### config.mk
export PLATFORM = ihp-sg13g2
export DESIGN_NAME = alu_param_flat
export DESIGN_NICKNAME = d
export VERILOG_FILES = /design/src/rtl/alu_pkg.sv /design/src/rtl/alu_param_if.sv /design/src/rtl/adder_rca.sv /design/src/rtl/alu_param.sv /design/src/flat_wrapper.sv
export SDC_FILE = /design/constraint.sdc
export NUM_CORES = 1
export LEC_CHECK = 0
export BUFFER_PORTS_ARGS = -buffer_cell sg13g2_buf_2
export CORE_MARGIN = 17
export CORE_UTILIZATION = 55
export CTS_CLUSTER_DIAMETER = 30
export CTS_CLUSTER_SIZE = 8
export DETAILED_ROUTE_END_ITERATION = 12
export PLACE_DENSITY = 0.79
export SYNTH_ARGS = -nofsm -noshare
export SYNTH_HDL_FRONTEND = slang
export SYNTH_SLANG_ARGS = --single-unit
### constraint.sdc
create_clock -name clk -period 5.98 [get_ports clk]
set_input_delay 0.299 -clock clk [delete_from_list [all_inputs] [get_ports clk]]
set_output_delay 0.299 -clock clk [all_outputs]
set_load 0.005 [all_outputs]
### src/rtl/alu_pkg.sv
// alu_pkg: shared definitions for the alu_param sequential ALU.
//   - op_code values (OP_ADD, OP_SUB, OP_MUL, OP_DIV)
//   - one-hot FSM state encoding
//   - Radix-4 Booth digit decode helper
package alu_pkg;

    localparam logic [1:0] OP_ADD = 2'b00;
    localparam logic [1:0] OP_SUB = 2'b01;
    localparam logic [1:0] OP_MUL = 2'b10;
    localparam logic [1:0] OP_DIV = 2'b11;

    typedef enum logic [8:0] {
        S_IDLE     = 9'b000000001,
        S_LOAD_Y   = 9'b000000010,
        S_ADDSUB   = 9'b000000100,
        S_MUL_IT   = 9'b000001000,
        S_DIV_PREP = 9'b000010000,
        S_DIV_IT   = 9'b000100000,
        S_DIV_FIX  = 9'b001000000,
        S_OUT_HI   = 9'b010000000,
        S_OUT_LO   = 9'b100000000
    } state_t;

    // Booth digit: zero -> add nothing, dbl -> use 2X, neg -> subtract.
    typedef struct packed {
        logic zero;
        logic neg;
        logic dbl;
    } booth_t;

    // bits = {Q[1], Q[0], Q[-1]}
    function automatic booth_t booth_decode(input logic [2:0] bits);
        booth_t d;
        d.zero = (bits == 3'b000) || (bits == 3'b111);
        d.neg  = bits[2];
        d.dbl  = (bits == 3'b011) || (bits == 3'b100);
        return d;
    endfunction

endpackage

### src/rtl/alu_param_if.sv
// alu_param_if: operand/result bus of the alu_param ALU.
//   master drives BEGIN, op_code, inbus; slave (the ALU) drives
//   outbus, out_valid, END, busy, ovf, dz.
interface alu_param_if #(parameter int WIDTH = 8);

    logic             BEGIN;
    logic [1:0]       op_code;
    logic [WIDTH-1:0] inbus;
    logic [WIDTH-1:0] outbus;
    logic             out_valid;
    logic             END;
    logic             busy;
    logic             ovf;
    logic             dz;

    modport master (
        output BEGIN, op_code, inbus,
        input  outbus, out_valid, END, busy, ovf, dz
    );

    modport slave (
        input  BEGIN, op_code, inbus,
        output outbus, out_valid, END, busy, ovf, dz
    );

endinterface

### src/rtl/adder_rca.sv
// adder_rca: N-bit ripple-carry adder, sum = a + b + cin.
//   a, b : N-bit addends
//   cin  : carry in (1 with an inverted b gives a - b)
//   sum  : N-bit result, carry out discarded
module adder_rca #(
    parameter int N = 10
) (
    input  logic [N-1:0] a,
    input  logic [N-1:0] b,
    input  logic         cin,
    output logic [N-1:0] sum
);

    logic [N:0] carry;

    assign carry[0] = cin;

    for (genvar i = 0; i < N; i++) begin : g_fa
        assign sum[i]     = a[i] ^ b[i] ^ carry[i];
        assign carry[i+1] = (a[i] & b[i]) | (carry[i] & (a[i] ^ b[i]));
    end

endmodule

### src/rtl/alu_param.sv
// alu_param: sequential WIDTH-bit signed ALU (add, sub, Radix-4 Booth
// multiply, restoring divide) with a single shared adder.
//   clk   : clock, rising edge
//   reset : asynchronous active-low reset
//   bus   : alu_param_if slave (BEGIN/op_code/inbus in,
//           outbus/out_valid/END/busy/ovf/dz out, all registered)
module alu_param
    import alu_pkg::*;
#(
    parameter int WIDTH = 8
) (
    input  logic        clk,
    input  logic        reset,
    alu_param_if.slave  bus
);

    localparam int AW = WIDTH + 2;
    localparam int CW = $clog2(WIDTH) + 1;

    state_t           state, next_state;
    logic [1:0]       op;
    logic [WIDTH-1:0] x, y, q, dvs;
    logic [AW-1:0]    acc;
    logic             qm1;
    logic [CW-1:0]    cnt;
    logic             neg_q, neg_r;

    logic [AW-1:0]    add_a, add_b, sum;
    logic             add_cin;

    logic [WIDTH-1:0] out_word, out_word_nxt;
    logic             out_vld, out_vld_nxt, out_end, out_end_nxt;
    logic             busy_q, ovf_q, dz_q;

    adder_rca #(.N(AW)) u_add (
        .a   (add_a),
        .b   (add_b),
        .cin (add_cin),
        .sum (sum)
    );

    // ---- derived datapath terms ----
    booth_t        bd;
    logic [AW-1:0] mcand;
    logic [AW-1:0] a_next;
    logic [WIDTH-1:0] q_next, div_shift;
    logic          is_sub, y_sign_eff, add_ovf, div_ok, last, y_zero, div_ovf;

    assign bd         = booth_decode({q[1], q[0], qm1});
    assign mcand      = bd.dbl ? {x[WIDTH-1], x, 1'b0} : {{2{x[WIDTH-1]}}, x};
    // {A,Q,Q[-1]} >>> 2 after this cycle's accumulate
    assign a_next     = {{2{sum[AW-1]}}, sum[AW-1:2]};
    assign q_next     = {sum[1:0], q[WIDTH-1:2]};
    // remainder < divisor <= 2^(WIDTH-1), so its top bit is always 0
    assign div_shift  = {acc[WIDTH-2:0], q[WIDTH-1]};
    assign div_ok     = ~sum[AW-1];
    assign is_sub     = (op == OP_SUB);
    assign y_sign_eff = is_sub ? ~y[WIDTH-1] : y[WIDTH-1];
    assign add_ovf    = (x[WIDTH-1] == y_sign_eff) && (sum[WIDTH-1] != x[WIDTH-1]);
    assign last       = (cnt == CW'(1));
    assign y_zero     = (y == '0);
    assign div_ovf    = (x == {1'b1, {(WIDTH-1){1'b0}}}) && (y == '1);

    // ---- shared adder operand mux ----
    // Negations (|X|, |Y|, sign fix-ups) are 0 + ~v + 1 through the same adder;
    // quotient fix-up happens in OUT_HI where the adder is otherwise idle.
    always_comb begin
        add_a   = '0;
        add_b   = '0;
        add_cin = 1'b0;
        unique case (state)
            S_LOAD_Y: begin
                add_b   = ~{{2{x[WIDTH-1]}}, x};
                add_cin = 1'b1;
            end
            S_ADDSUB: begin
                add_a   = {{2{x[WIDTH-1]}}, x};
                add_b   = is_sub ? ~{{2{y[WIDTH-1]}}, y} : {{2{y[WIDTH-1]}}, y};
                add_cin = is_sub;
            end
            S_MUL_IT: begin
                add_a = acc;
                if (!bd.zero) begin
                    add_b   = bd.neg ? ~mcand : mcand;
                    add_cin = bd.neg;
                end
            end
            S_DIV_PREP: begin
                add_b   = ~{{2{y[WIDTH-1]}}, y};
                add_cin = 1'b1;
            end
            S_DIV_IT: begin
                add_a   = {2'b00, div_shift};
                add_b   = ~{2'b00, dvs};
                add_cin = 1'b1;
            end
            S_DIV_FIX: begin
                add_b   = ~{2'b00, acc[WIDTH-1:0]};
                add_cin = 1'b1;
            end
            S_OUT_HI: begin
                add_b   = ~{2'b00, q};
                add_cin = 1'b1;
            end
            default: ;
        endcase
    end

    // ---- FSM state register ----
    always_ff @(posedge clk or negedge reset) begin
        if (!reset) state <= S_IDLE;
        else        state <= next_state;
    end

    // ---- FSM next state and next-cycle output words ----
    always_comb begin
        next_state   = state;
        out_word_nxt = '0;
        out_vld_nxt  = 1'b0;
        out_end_nxt  = 1'b0;
        unique case (state)
            S_IDLE:
                if (bus.BEGIN) next_state = S_LOAD_Y;
            S_LOAD_Y:
                case (op)
                    OP_MUL:  next_state = S_MUL_IT;
                    OP_DIV:  next_state = S_DIV_PREP;
                    default: next_state = S_ADDSUB;
                endcase
            S_ADDSUB: begin
                next_state   = S_OUT_LO;
                out_word_nxt = sum[WIDTH-1:0];
                out_vld_nxt  = 1'b1;
                out_end_nxt  = 1'b1;
            end
            S_MUL_IT:
                if (last) begin
                    next_state   = S_OUT_HI;
                    out_word_nxt = a_next[WIDTH-1:0];
                    out_vld_nxt  = 1'b1;
                end
            S_DIV_PREP:
                if (y_zero) begin
                    next_state   = S_OUT_HI;
                    out_word_nxt = x;
                    out_vld_nxt  = 1'b1;
                end else if (div_ovf) begin
                    next_state   = S_OUT_HI;
                    out_vld_nxt  = 1'b1;
                end else begin
                    next_state   = S_DIV_IT;
                end
            S_DIV_IT:
                if (last) next_state = S_DIV_FIX;
            S_DIV_FIX: begin
                next_state   = S_OUT_HI;
                out_word_nxt = neg_r ? sum[WIDTH-1:0] : acc[WIDTH-1:0];
                out_vld_nxt  = 1'b1;
            end
            S_OUT_HI: begin
                next_state   = S_OUT_LO;
                out_word_nxt = (op == OP_DIV && neg_q) ? sum[WIDTH-1:0] : q;
                out_vld_nxt  = 1'b1;
                out_end_nxt  = 1'b1;
            end
            S_OUT_LO:
                next_state = S_IDLE;
            default:
                next_state = S_IDLE;
        endcase
    end

    // ---- datapath and registered outputs ----
    always_ff @(posedge clk or negedge reset) begin
        if (!reset) begin
            op       <= '0;
            x        <= '0;
            y        <= '0;
            q        <= '0;
            dvs      <= '0;
            acc      <= '0;
            qm1      <= 1'b0;
            cnt      <= '0;
            neg_q    <= 1'b0;
            neg_r    <= 1'b0;
            ovf_q    <= 1'b0;
            dz_q     <= 1'b0;
            out_word <= '0;
            out_vld  <= 1'b0;
            out_end  <= 1'b0;
            busy_q   <= 1'b0;
        end else begin
            out_word <= out_word_nxt;
            out_vld  <= out_vld_nxt;
            out_end  <= out_end_nxt;
            busy_q   <= (next_state != S_IDLE);
            unique case (state)
                S_IDLE:
                    if (bus.BEGIN) begin
                        op    <= bus.op_code;
                        x     <= bus.inbus;
                        ovf_q <= 1'b0;
                        dz_q  <= 1'b0;
                    end
                S_LOAD_Y: begin
                    y   <= bus.inbus;
                    acc <= '0;
                    qm1 <= 1'b0;
                    if (op == OP_MUL) begin
                        q   <= bus.inbus;
                        cnt <= CW'(WIDTH / 2);
                    end else begin
                        // |X| staged as the dividend
                        q <= x[WIDTH-1] ? sum[WIDTH-1:0] : x;
                    end
                end
                S_ADDSUB:
                    ovf_q <= add_ovf;
                S_MUL_IT: begin
                    acc <= a_next;
                    q   <= q_next;
                    qm1 <= q[1];
                    cnt <= cnt - CW'(1);
                end
                S_DIV_PREP: begin
                    dvs   <= y[WIDTH-1] ? sum[WIDTH-1:0] : y;
                    acc   <= '0;
                    cnt   <= CW'(WIDTH);
                    neg_q <= x[WIDTH-1] ^ y[WIDTH-1];
                    neg_r <= x[WIDTH-1];
                    if (y_zero) begin
                        dz_q  <= 1'b1;
                        q     <= '1;
                        neg_q <= 1'b0;
                    end else if (div_ovf) begin
                        ovf_q <= 1'b1;
                        q     <= x;
                        neg_q <= 1'b0;
                    end
                end
                S_DIV_IT: begin
                    acc <= div_ok ? sum : {2'b00, div_shift};
                    q   <= {q[WIDTH-2:0], div_ok};
                    cnt <= cnt - CW'(1);
                end
                default: ;
            endcase
        end
    end

    assign bus.outbus    = out_word;
    assign bus.out_valid = out_vld;
    assign bus.END       = out_end;
    assign bus.busy      = busy_q;
    assign bus.ovf       = ovf_q;
    assign bus.dz        = dz_q;

endmodule
### src/flat_wrapper.sv
// flat-port wrapper written by rule: the top's interface ports become plain ports
module alu_param_flat import alu_pkg::*;
#(
    parameter int WIDTH = 8
)
  (clk, reset, bus_BEGIN, bus_op_code, bus_inbus, bus_outbus, bus_out_valid, bus_END, bus_busy, bus_ovf, bus_dz);
  alu_param_if #(.WIDTH(WIDTH)) bus_i ();
  input  logic clk;
  input  logic reset;
  input wire logic [$bits(bus_i.BEGIN)-1:0] bus_BEGIN;
  input wire logic [$bits(bus_i.op_code)-1:0] bus_op_code;
  input wire logic [$bits(bus_i.inbus)-1:0] bus_inbus;
  output wire logic [$bits(bus_i.outbus)-1:0] bus_outbus;
  output wire logic [$bits(bus_i.out_valid)-1:0] bus_out_valid;
  output wire logic [$bits(bus_i.END)-1:0] bus_END;
  output wire logic [$bits(bus_i.busy)-1:0] bus_busy;
  output wire logic [$bits(bus_i.ovf)-1:0] bus_ovf;
  output wire logic [$bits(bus_i.dz)-1:0] bus_dz;
  assign bus_i.BEGIN = bus_BEGIN;
  assign bus_i.op_code = bus_op_code;
  assign bus_i.inbus = bus_inbus;
  assign bus_outbus = bus_i.outbus;
  assign bus_out_valid = bus_i.out_valid;
  assign bus_END = bus_i.END;
  assign bus_busy = bus_i.busy;
  assign bus_ovf = bus_i.ovf;
  assign bus_dz = bus_i.dz;
  alu_param #(.WIDTH(WIDTH)) u_core (.clk(clk), .reset(reset), .bus(bus_i));
endmodule
# Yosys cells after proc, flatten, opt, wreduce, memory -nomap -nowiden
# Index checks and enable logic that the tools add are counted.
# Widths: inputs -> output; s select.
# totals
register_bits	73
out_inout_bits	13
wordCells	168
# classes
addsub	1
n_reduce_logical	23
n_eq_ne	26
bitwise_logic	56
n_mux	45
# ops
operator	n
$mux 8	11
$pmux 10 s7	1
$pmux 9 s7	1
$pmux 10 s3	2
$mux 9	5
$pmux 8 s5	1
$pmux 8 s4	1
$mux 10	3
$not 10->10	3
$not 8->10	3
$xor 1x1->1	21
$and 1x1->1	18
$eq 8x8->1 const B	2
$mux 1	12
$pmux 4 s3	1
$pmux 5 s2	1
$eq 9x1->1 const B	1
$eq 9x2->1 const B	1
$eq 9x3->1 const B	1
$eq 9x4->1 const B	1
$eq 9x5->1 const B	1
$eq 9x6->1 const B	1
$eq 9x7->1 const B	1
$eq 9x8->1 const B	1
other kinds (30)	57

# Logic depth before layout (Yosys ltp)
# Gate-level depths: netlist of run 1.
# depth
depth_word	29
mapped_depth	19
mapped_depth_nobuf	13

# By module
# From an unflattened synthesis of run 1, not the netlist that was laid out.
# hier_totals
cells_unflattened	675
hier_area_um2	9869.5
# by_module_without_submodules
mod	cells_each	instances	area_per_inst_um2	seq_area_each_um2
alu_param	601	1	9091.1	3527.2
adder_rca	74	1	778.3	0.0

# Least setup slack after synthesis of run 1
# Ideal clock, no wire load.
# synth_timing
kind	register to register
from	reg u_core.bus.END (netlist name)
to	reg u_core.acc[6]
period_less_slack_ps	2275
arrival_ps	2137
path_stages_with_launch	17
required_ps	5842
path_slack_ps	3705
setup_ps	138
path_buffers	4
cell_sequence	dfrbpq_1 -> buf_16 -> nor3_2 -> and4_1 -> buf_8 -> nand4_1 -> nand4_1 -> a221oi_1 -> or2_1 -> buf_4 -> nor4_1 -> a21o_1 -> a21oi_1 -> or4_1 -> buf_2 -> xor2_1 -> a221oi_1
# synth_lines
element	line	source
end signal, assigned	alu_param.sv:220	acc <= a_next;
end signal, assigned	alu_param.sv:242	acc <= div_ok ? sum : {2'b00, div_shift};
end, declared	alu_param.sv:23	logic [AW-1:0] acc;

# Worst setup path after layout of run 1
# layout_timing
from	reg u_core.state[0]
to	reg u_core.acc[4]
# layout_between
elab_chain_cells	24
elab_cells_between_ends	55
cone_classes	eq/ne (7); mux (5); bitwise (40); reduce/logical (3)
# layout_lines
element	line	source
start, declared	alu_param.sv:20	state_t state, next_state;
start signal, assigned	alu_param.sv:112	else state <= next_state;
$eq 9x7->1 (tied with other cells)	alu_param.sv:71	unique case (state)
$reduce_or 5->1 (no line) (tied with other cells)	-	
$pmux 1 s3 or $xor 1x1->1 (tied branches)	alu_param.sv:71, adder_rca.sv:20	
$and 1x1->1	adder_rca.sv:20	assign carry[i+1] = (a[i] & b[i]) | (carry[i] & (a[i] ^ b[i]));
$or 1x1->1	adder_rca.sv:20	
$and 1x1->1	adder_rca.sv:20	
$or 1x1->1	adder_rca.sv:20	
$and 1x1->1	adder_rca.sv:20	
[8 not listed]	-	
$or 1x1->1	adder_rca.sv:20	
$and 1x1->1	adder_rca.sv:20	
$or 1x1->1	adder_rca.sv:20	
$and 1x1->1	adder_rca.sv:20	
$or 1x1->1	adder_rca.sv:20	
$xor 1x1->1	adder_rca.sv:19	assign sum[i] = a[i] ^ b[i] ^ carry[i];
$mux 9	alu_param.sv:242	
$pmux 10 s3	alu_param.sv:197	unique case (state)
# Several ways; a longest one is shown, not always the timed one.
# A chain may end at the register's enable or synchronous reset.

==> results.toml, run 1 <==
[sta]
drv_fanout = 1
maxSlewViolCount = 0
tns_ns = 0
fin_crit_sh = 0.527
hold_viol_final = 0
rsz0062_at_grt = "no"
relSlewSlack = 0.609
finalSetupViolations = 0
clock_skew_ns = 0.00531
worst_slew_pin_slew_ns = 0.981
min_period_ns = 3.15
fmax_mhz = 317

[clocking]
clkLatencyLatePin_ns = 0.29
cts_sinks = 71
cts_buffer_depth = 2
htreeDepth = 4
clkTransAtPathRegs_ns = 0.03
cts_buffers = 17
cts_tree = "done"
cts-root-buf = "buf_8"
cts_setup_buffers = 0
cts-resized-gates = 0
postCtsHoldBufs = 0

[final_layout]
drive_gt1_frac = 0.0609
antenna_cells = 0
final_cell_mix = "106 x o21ai_1, 100 x nand2_1, 90 x nor2_1"
layout_commonest_cell = "o21ai_1"
fin_cells = 936
syn_to_final_growth_pct = 5.64
nNetsFinal = 942

[synth]
synth-seq-cells = 71
yosys.area.top_type = "dfrbpq_1"
seq_area_frac_synth = 0.300
synth.cell_area_mm2 = 0.0116
synth_cell_types = 36
synth_top_area_frac = 0.300
yosys_warnings = 1
synthMuxAreaShare = 0.0375
synth_comb_area_leader = "simple AND/OR/NAND/NOR gates"
synth_xor_area_frac = 0.0450
synth_simple_gate_area_frac = 0.313
syn_inst = 914
synth_area_leaders = "dfrbpq_1 30%, o21ai_1 8.3%, nand2_1 6.3%, nor2_1 5.6%, a21oi_1 4.3%"
syn_avg_cell_area_um2 = 12.7
synth_nets = 927
synth_flop_cell = "dfrbpq_1"
synth-compound-area-share = 0.213

[routing]
first_pass_iters = 5
metal3WireLength_um = 12800
drt-total-wl_um = 30100
drtAntennaViolNets = 0
viasPerCell = 7.69
metal4WireLength_um = 4200
drt_first_iter_violations = 911
metal2_length_um = 12800
drc = 0
vias = 7194
wl_per_cell_um = 32.2

[floorplanning]
die_w_um = 179
fp.dieH_um = 179
die_area_mm2 = 0.0321
rows = 37
ioPinCount = 26
taps = 0
start_util = 0.572
core-area_mm2 = 0.0203

[job]
cap_violations = 0

[placement]
gp_congestion = 0.604
portBuffers = 25
dp.cells = 910
dp_hpwl_um = 23700

[min_path]
hold_depth = 3
hold_path_class = "in -> reg"

[outcome]
violations = "fanout limit"
status = "complete, but fails checks"

[setup_path]
critPathKind = "reg -> reg"
crit_path_end_kind = "flip-flop"
critPathTopFamily = "simple AND/OR/NAND/NOR gates"
crit_top_cell = "buf_1"
worstPathArrival_ns = 3.30
crit_chain = "buf_1, nor2b_1, nand4_1, buf_1, buf_1, nor2_1, nand2b_1, buf_1, xnor2_1, nor2_1, and2_1, a21oi_2, a221oi_1, nor2_1, buf_1, mux2_1, nand2_1, nand4_1"
worstPathRequired_ns = 6.13
start_kind = "flip-flop"
cp_max_fo = 8
cp.depth = 18
cp_num_buf_inv = 5
cp_slowest_cell = "nor2b_1"
r2r_cells = 18
slowest_delay_ns = 0.30

[grt]
grt_pass1_wl_um = 46200
antenna_found_initial = 0
gr-total-overflow = 0
grt_usage = 0.128
grt_pass1_vias = 6568
grt_max_degree = 17

[pwr]
power_density_mw_per_mm2 = 204
p_sw_mw = 0.923
peakVddDrop_mv = 4.67
intPower_mw = 1.58
comb_power_share = 0.363
sw_frac_of_total = 0.369
seqPwrFrac = 0.407
power.static_leakage_nw = 566
p_clk_frac = 0.230
==> layout make-up <==
class / count / area [µm²]
timing repair buffer: 89 / 691
inverter: 41 / 223
clock buffer: 17 / 749
fill: 1107 / 8010
multi-input combinational: 709 / 7070
sequential: 71 / 3480
clock inverter: 9 / 49.0
==> kinds of logic after synthesis <==
family | after synthesis
AND/OR/NAND/NOR | 406
AO/OA/AOI/OAI | 243
buffers and inverters | 134
flip-flops | 71
XOR/XNOR | 36
multiplexers | 24
==> worst min-delay path, cell delays in order <==
cell and delay, ns:
buf_2 0.07, nand2_1 0.04, o21ai_1 0.04
==> layer usage <==
metal | track usage | share of wire
Metal2 | 0.312 | 0.43
Metal4 | 0.0171 | 0.14
Metal5 | 0 | 0.0087
Metal3 | 0.198 | 0.43
==> final timing paths <==
check / from / end / slack (ns)
worst max register to register: u_core.state[0] / u_core.acc[4] / 2.83
min in group asynchronous: reset / u_core.bus.outbus[5] / 0.23
worst max-delay path: u_core.state[0] / u_core.acc[4] / 2.83
worst min register to register: u_core.bus.dz / u_core.bus.dz / 0.31
max in group asynchronous: reset / u_core.bus.busy / 4.80
worst min-delay path: bus_inbus[4] / u_core.y[4] / 0.18
==> per-stage QoR <==
stage | utilization | setup WS, ns | hold slack (ns) | power [mW] | cell area [µm²]
after floorplan | - | 3.70 | 0.263 | 1.62 | 11600
after global placement | 0.565 | 3.10 | 0.274 | 1.87 | 11500
after detailed placement | 0.565 | 3.01 | 0.286 | 1.88 | 11500
after CTS | 0.605 | 2.94 | 0.163 | 2.47 | 12300
after global routing | 0.605 | 2.60 | 0.165 | 2.61 | 12300
final | 0.605 | 2.83 | 0.185 | 2.50 | 12300
==> cells in the mapped netlist, types with 25 or more instances <==
| library cell | number |
|---|---|
| a22oi_1 | 39 |
| nor2_1 | 90 |
| a21oi_1 | 55 |
| nor2b_1 | 25 |
| o21ai_1 | 106 |
| nand4_1 | 27 |
| nand3_1 | 40 |
| dfrbpq_1 | 71 |
| inv_1 | 41 |
| nand2_1 | 100 |
| buf_1 | 65 |
==> power groups by stage <==
stage               sequential, mW  clock [mW]  combinational [mW]
floorplan                    0.893           0               0.728
global placement              1.01           0               0.856
detailed placement            1.01           0               0.866
CTS                           1.01       0.578               0.878
global route                  1.03       0.596               0.980
finish                        1.02       0.575               0.908
==> registers in the layout, summed over array words and instances, names as in the netlist, 2 cells and up <==
register and cells:
u_core.acc 9, u_core.bus.outbus 8, u_core.cnt 4, u_core.dvs 8, u_core.op 2, u_core.q 8, u_core.state 8, u_core.x 8
u_core.y 8
No activity file was read; power rests on OpenSTA's default activity.
==> run 2: changes to the inputs <==
Clock period 5.98 ns to 3.27 ns, I/O delays scaled along.
==> results.toml, run 2 (synthesis gave the netlist of run 1 again) <==
[final_layout]
drive_gt1_frac = 0.0624
layout_commonest_cell = "o21ai_1"
final_cell_mix = "106 x o21ai_1, 100 x nand2_1, 90 x nor2_1"
utilization = 0.608
nFillCells = 1093
largest-register = "u_core.acc"
antenna_cells = 0
nNetsFinal = 951
ff_latch_area_mm2 = 0.00348
largest_reg_flops = 9
multi_input_area_mm2 = 0.00707
fin_cells = 945
syn_to_final_growth_pct = 6.24

[pwr]
power_density_mw_per_mm2 = 370
sw_frac_of_total = 0.365
comb_power_share = 0.362
power.static_leakage_nw = 565
p_clk_frac = 0.230
intPower_mw = 2.90
seqPwrFrac = 0.408
peakVddDrop_mv = 3.43
p_sw_mw = 1.67

[routing]
first_pass_iters = 4
drc = 0
metal2_length_um = 13000
wl_per_cell_um = 32.1
vias = 7201
drt-total-wl_um = 30300
viasPerCell = 7.62
metal4WireLength_um = 3740
drt_first_iter_violations = 760
metal3WireLength_um = 13400
drtAntennaViolNets = 0
top_layer_used = "Metal5"

[sta]
fmax_mhz = 326
tns_ns = 0
rsz0062_at_grt = "no"
hold_viol_final = 0
drv_fanout = 1
relSlewSlack = 0.771
worst_slew_pin_slew_ns = 0.574
clock_skew_ns = 0.00643
maxSlewViolCount = 0
holdWs_ns = 0.0471
min_period_ns = 3.07
fin_crit_sh = 0.939
finalSetupViolations = 0

[setup_path]
worstPathRequired_ns = 3.43
worstPathArrival_ns = 3.23
rr_startpoint = "u_core.state[6]"
crit_path_end_kind = "flip-flop"
r2r_cells = 15
rr_endpoint = "u_core.acc[4]"
cp-endpoint = "u_core.acc[4]"
worstSetupStartpoint = "u_core.state[6]"
cp_max_fo = 8
r2r_slack_ns = 0.20
critPathKind = "reg -> reg"
start_kind = "flip-flop"

[clocking]
clkTransAtPathRegs_ns = 0.03
cts_setup_buffers = 0
postCtsHoldBufs = 0
htreeDepth = 4
cts_tree = "done"
clkLatencyLatePin_ns = 0.30
cts-resized-gates = 0
cts_sinks = 71
cts_buffers = 17
cts_buffer_depth = 2
cts-root-buf = "buf_8"

[floorplanning]
die_w_um = 179
taps = 0
start_util = 0.572
rows = 37
fp.dieH_um = 179
core-area_mm2 = 0.0203
ioPinCount = 26
die_area_mm2 = 0.0321

[grt]
antenna_found_initial = 0
grt_max_degree = 17
grt_pass1_wl_um = 46000
gr-total-overflow = 0
grt_usage = 0.128
grt_pass1_vias = 6625

[placement]
gp_congestion = 0.604
dp.cells = 919
dp_hpwl_um = 23800
portBuffers = 25

[min_path]
hold_path_class = "in -> reg"
hold_depth = 3

[outcome]
status = "complete, but fails checks"
violations = "fanout limit"

[job]
cap_violations = 0
## run 2: cell types whose count changed in the layout (fill, tap and decap cells not counted)
cell,delta
buf_1,+7
buf_2,+2
## run 2: stage by stage
step           setup WS [ns]  total power [mW]  instance area (µm²)
5_1_grt               0.0177              4.77                12300
6_report               0.198              4.56                12300
2_1_floorplan          0.995              2.96                11600
3_3_place_gp           0.399              3.42                11500
3_5_place_dp           0.355              3.44                11500
4_1_cts                0.338              4.51                12300
## run 2: power groups by stage
| stage | clock, mW | combinational, mW | sequential [mW] |
|---|---|---|---|
| 6_report | 1.05 | 1.65 | 1.86 |
| 5_1_grt | 1.10 | 1.79 | 1.88 |
| 4_1_cts | 1.06 | 1.61 | 1.84 |
| 3_5_place_dp | 0 | 1.59 | 1.85 |
| 3_3_place_gp | 0 | 1.57 | 1.85 |
| 2_1_floorplan | 0 | 1.33 | 1.63 |
## run 2: worst min-delay path by stage
| stage | to | slack [ns] | start |
|---|---|---|---|
| after floorplan | u_core.acc[0] | 0.26 | reset |
| after global placement | u_core.dvs[1] | 0.28 | u_core.dvs[1] |
| after detailed placement | u_core.dvs[1] | 0.28 | u_core.dvs[1] |
| after CTS | u_core.x[7] | 0.03 | bus_inbus[7] |
| after global routing | u_core.x[7] | 0.02 | bus_inbus[7] |
| final | u_core.x[1] | 0.05 | bus_inbus[1] |
## run 2: critical path, stage by stage (launching register included)
cell	delay (ns)
dfrbpq_1	0.26
buf_1	0.19
nor2_2	0.08
buf_1	0.13
nand4_1	0.16
a21o_1	0.16
nand4_1	0.43
nand2_1	0.14
nand2_1	0.10
a21o_1	0.17
nor4_1	0.22
a221oi_1	0.13
nor2_1	0.35
mux2_1	0.25
nand2_1	0.04
nand4_1	0.10
## run 2: layout make-up
type	count	area share
Sequential cell	71	0.282
Multi-Input combinational cell	709	0.573
Timing Repair Buffer	98	0.0617
Inverter	41	0.0181
Clock inverter	9	0.00397
Clock buffer	17	0.0608
## run 2: routing by layer
metal,up-vias,global-route usage
Metal5,-,0
Metal4,30,0.0165
Metal3,570,0.205
Metal2,3297,0.301
Metal1,3304,-
==> run 3: changes to the inputs <==
Settings changed: ABC_AREA from default to 1.
==> results.toml, run 3 <==
[final_layout]
nNetsFinal = 938
final_area_mm2 = 0.0117
layout_commonest_cell = "nand2_1"
largest-register = "u_core.acc"
drive_gt1_frac = 0.133
antenna_cells = 0
syn_to_final_growth_pct = 8.48
final_cell_mix = "136 x nand2_1, 99 x inv_1, 97 x o21ai_1"
largest_reg_flops = 9

[pwr]
peakVddDrop_mv = 17.3
p_clk_frac = 0.229
power.static_leakage_nw = 513
sw_frac_of_total = 0.377
power_density_mw_per_mm2 = 396
comb_power_share = 0.366
seqPwrFrac = 0.406
finalPower_mw = 4.62
intPower_mw = 2.88
p_sw_mw = 1.74

[clocking]
cts_tree = "done"
cts_sinks = 71
cts_buffers = 17
cts-root-buf = "buf_8"
clkTransAtPathRegs_ns = 0.03
htreeDepth = 4
clkLatencyLatePin_ns = 0.30
postCtsHoldBufs = 0
cts_buffer_depth = 2
cts-resized-gates = 0
cts_setup_buffers = 0

[grt]
use_metal3 = 0.190
grt_max_degree = 17
grt_pass1_wl_um = 42600
grt_usage = 0.126
gr-total-overflow = 0
grt_pass1_vias = 6122
metal2_usage = 0.317
grt_util_metal4 = 0.0119
gr-max-usage-layer = "Metal2"
antenna_found_initial = 0

[synth]
synth.top_cells.by_count = "136 x nand2_1, 97 x o21ai_1, 90 x inv_1"
synth_simple_gate_area_frac = 0.332
yosys_warnings = 1
syn_inst = 879
yosys.area.top_type = "dfrbpq_1"
yosysMostFrequentCell = "nand2_1"
synth_area_leaders = "dfrbpq_1 32%, nand2_1 9.2%, o21ai_1 8.2%, a21oi_1 5.4%, nand3_1 5.0%"
synth_nets = 892
synth_comb_area_leader = "simple AND/OR/NAND/NOR gates"
synth.cell_area_mm2 = 0.0108
synth_top_area_frac = 0.323
synthMuxAreaShare = 0
syn_avg_cell_area_um2 = 12.2
synth_cell_types = 33
seq_area_frac_synth = 0.323
synth-seq-cells = 71
synth_flop_cell = "dfrbpq_1"
synth-compound-area-share = 0.189
synth_xor_area_frac = 0.0553

[setup_path]
cp_num_buf_inv = 4
critPathKind = "reg -> reg"
cp_slowest_cell = "dfrbpq_1"
crit_path_end_kind = "flip-flop"
critPathTopFamily = "simple AND/OR/NAND/NOR gates"
worstPathArrival_ns = 2.92
worstPathRequired_ns = 3.44
crit_top_cell = "nand2_2"
r2r_slack_ns = 0.52
slowest_delay_ns = 0.18
start_kind = "flip-flop"
cp_max_fo = 8

[sta]
hold_viol_final = 0
clock_skew_ns = 0.00575
tns_ns = 0
finalSetupViolations = 0
relSlewSlack = 0.807
rsz0062_at_grt = "no"
min_period_ns = 2.75
fmax_mhz = 364
maxSlewViolCount = 0
fin_crit_sh = 0.840
worst_slew_pin_slew_ns = 0.485
drv_fanout = 1

[job]
cap_violations = 0

[floorplanning]
taps = 0
ioPinCount = 26
start_util = 0.568
die_area_mm2 = 0.0302
core-area_mm2 = 0.0189
die_w_um = 174
rows = 36
fp.dieH_um = 174

[routing]
drtAntennaViolNets = 0
drc = 0
drt-total-wl_um = 28000
drt_first_iter_violations = 892
wl_per_cell_um = 30.0
first_pass_iters = 5
viasPerCell = 7.07
vias = 6591

[outcome]
violations = "fanout limit"
status = "complete, but fails checks"

[min_path]
hold_path_class = "in -> reg"

[placement]
post_dp_cell_area_mm2 = 0.0109
gp_congestion = 0.568
dp_hpwl_um = 21900
portBuffers = 25
## run 3: changes by cell type after synthesis, moves of 17 or more
cell     before  now
nor2_1       90   63
nand2_2       2   48
buf_1        65   33
nand3_1      40   59
a21o_1       19    2
mux2_1       24    0
nor2b_1      25    4
nand2_1     100  136
inv_1        41   90
## run 3: final cells by class
| type | count | area, µm² |
|---|---|---|
| Clock buffer | 17 | 749 |
| Sequential cell | 71 | 3480 |
| Multi-Input combinational cell | 657 | 6210 |
| Timing Repair Buffer | 76 | 597 |
| Inverter | 102 | 599 |
| Clock inverter | 9 | 49.0 |
| Fill cell | 1086 | 7260 |
## run 3: worst paths after layout
check | startpoint | to | cells past startpoint
max | u_core.q[1] | u_core.acc[1] | 32
min | bus_inbus[0] | u_core.y[0] | 3
max reg2reg | u_core.q[1] | u_core.acc[1] | 32
min reg2reg | u_core.dvs[7] | u_core.dvs[7] | 2
max in group asynchronous | reset | u_core.bus.ovf | 4
min in group asynchronous | reset | u_core.acc[4] | 1
## run 3: per-stage QoR
step                utilization  setup WS, ns  hold WS, ns  cells
floorplan                     -          1.15        0.261    879
global placement          0.574         0.733        0.280    906
detailed placement        0.574         0.608        0.283    906
CTS                       0.617         0.593       0.0222    932
global route              0.617         0.273       0.0223    932
finish                    0.617         0.523       0.0397    932
## run 3: cells by family after synthesis
group           Yosys count
compound gates          207
flops                    71
simple gates            409
xor+xnor                 41
buf+inv                 151
## run 3: worst reg2reg max path: cells and delay by family, from the launching register on
family	cells	stage delay, ns
AOI/OAI and AO/OA	3	0.23
xor gates and xnor gates	1	0.13
and+or+nand+nor	24	1.48
buffers and inverters	4	0.59
DFF	1	0.18
## run 3: power groups by stage
stage	Clock (mW)	Combinational [mW]	Sequential (mW)
2_1_floorplan	0	1.28	1.72
6_report	1.06	1.69	1.88
3_3_place_gp	0	1.60	1.88
3_5_place_dp	0	1.63	1.88
5_1_grt	1.11	1.85	1.90
4_1_cts	1.07	1.64	1.87
## run 3: layer usage
metal   routed length, µm  share of wire  vias to the layer above
Metal5                405          0.014                        -
Metal4               3670           0.13                       47
Metal3              12100           0.43                      461
Metal2              11800           0.42                     2999
Metal1                  -              -                     3084
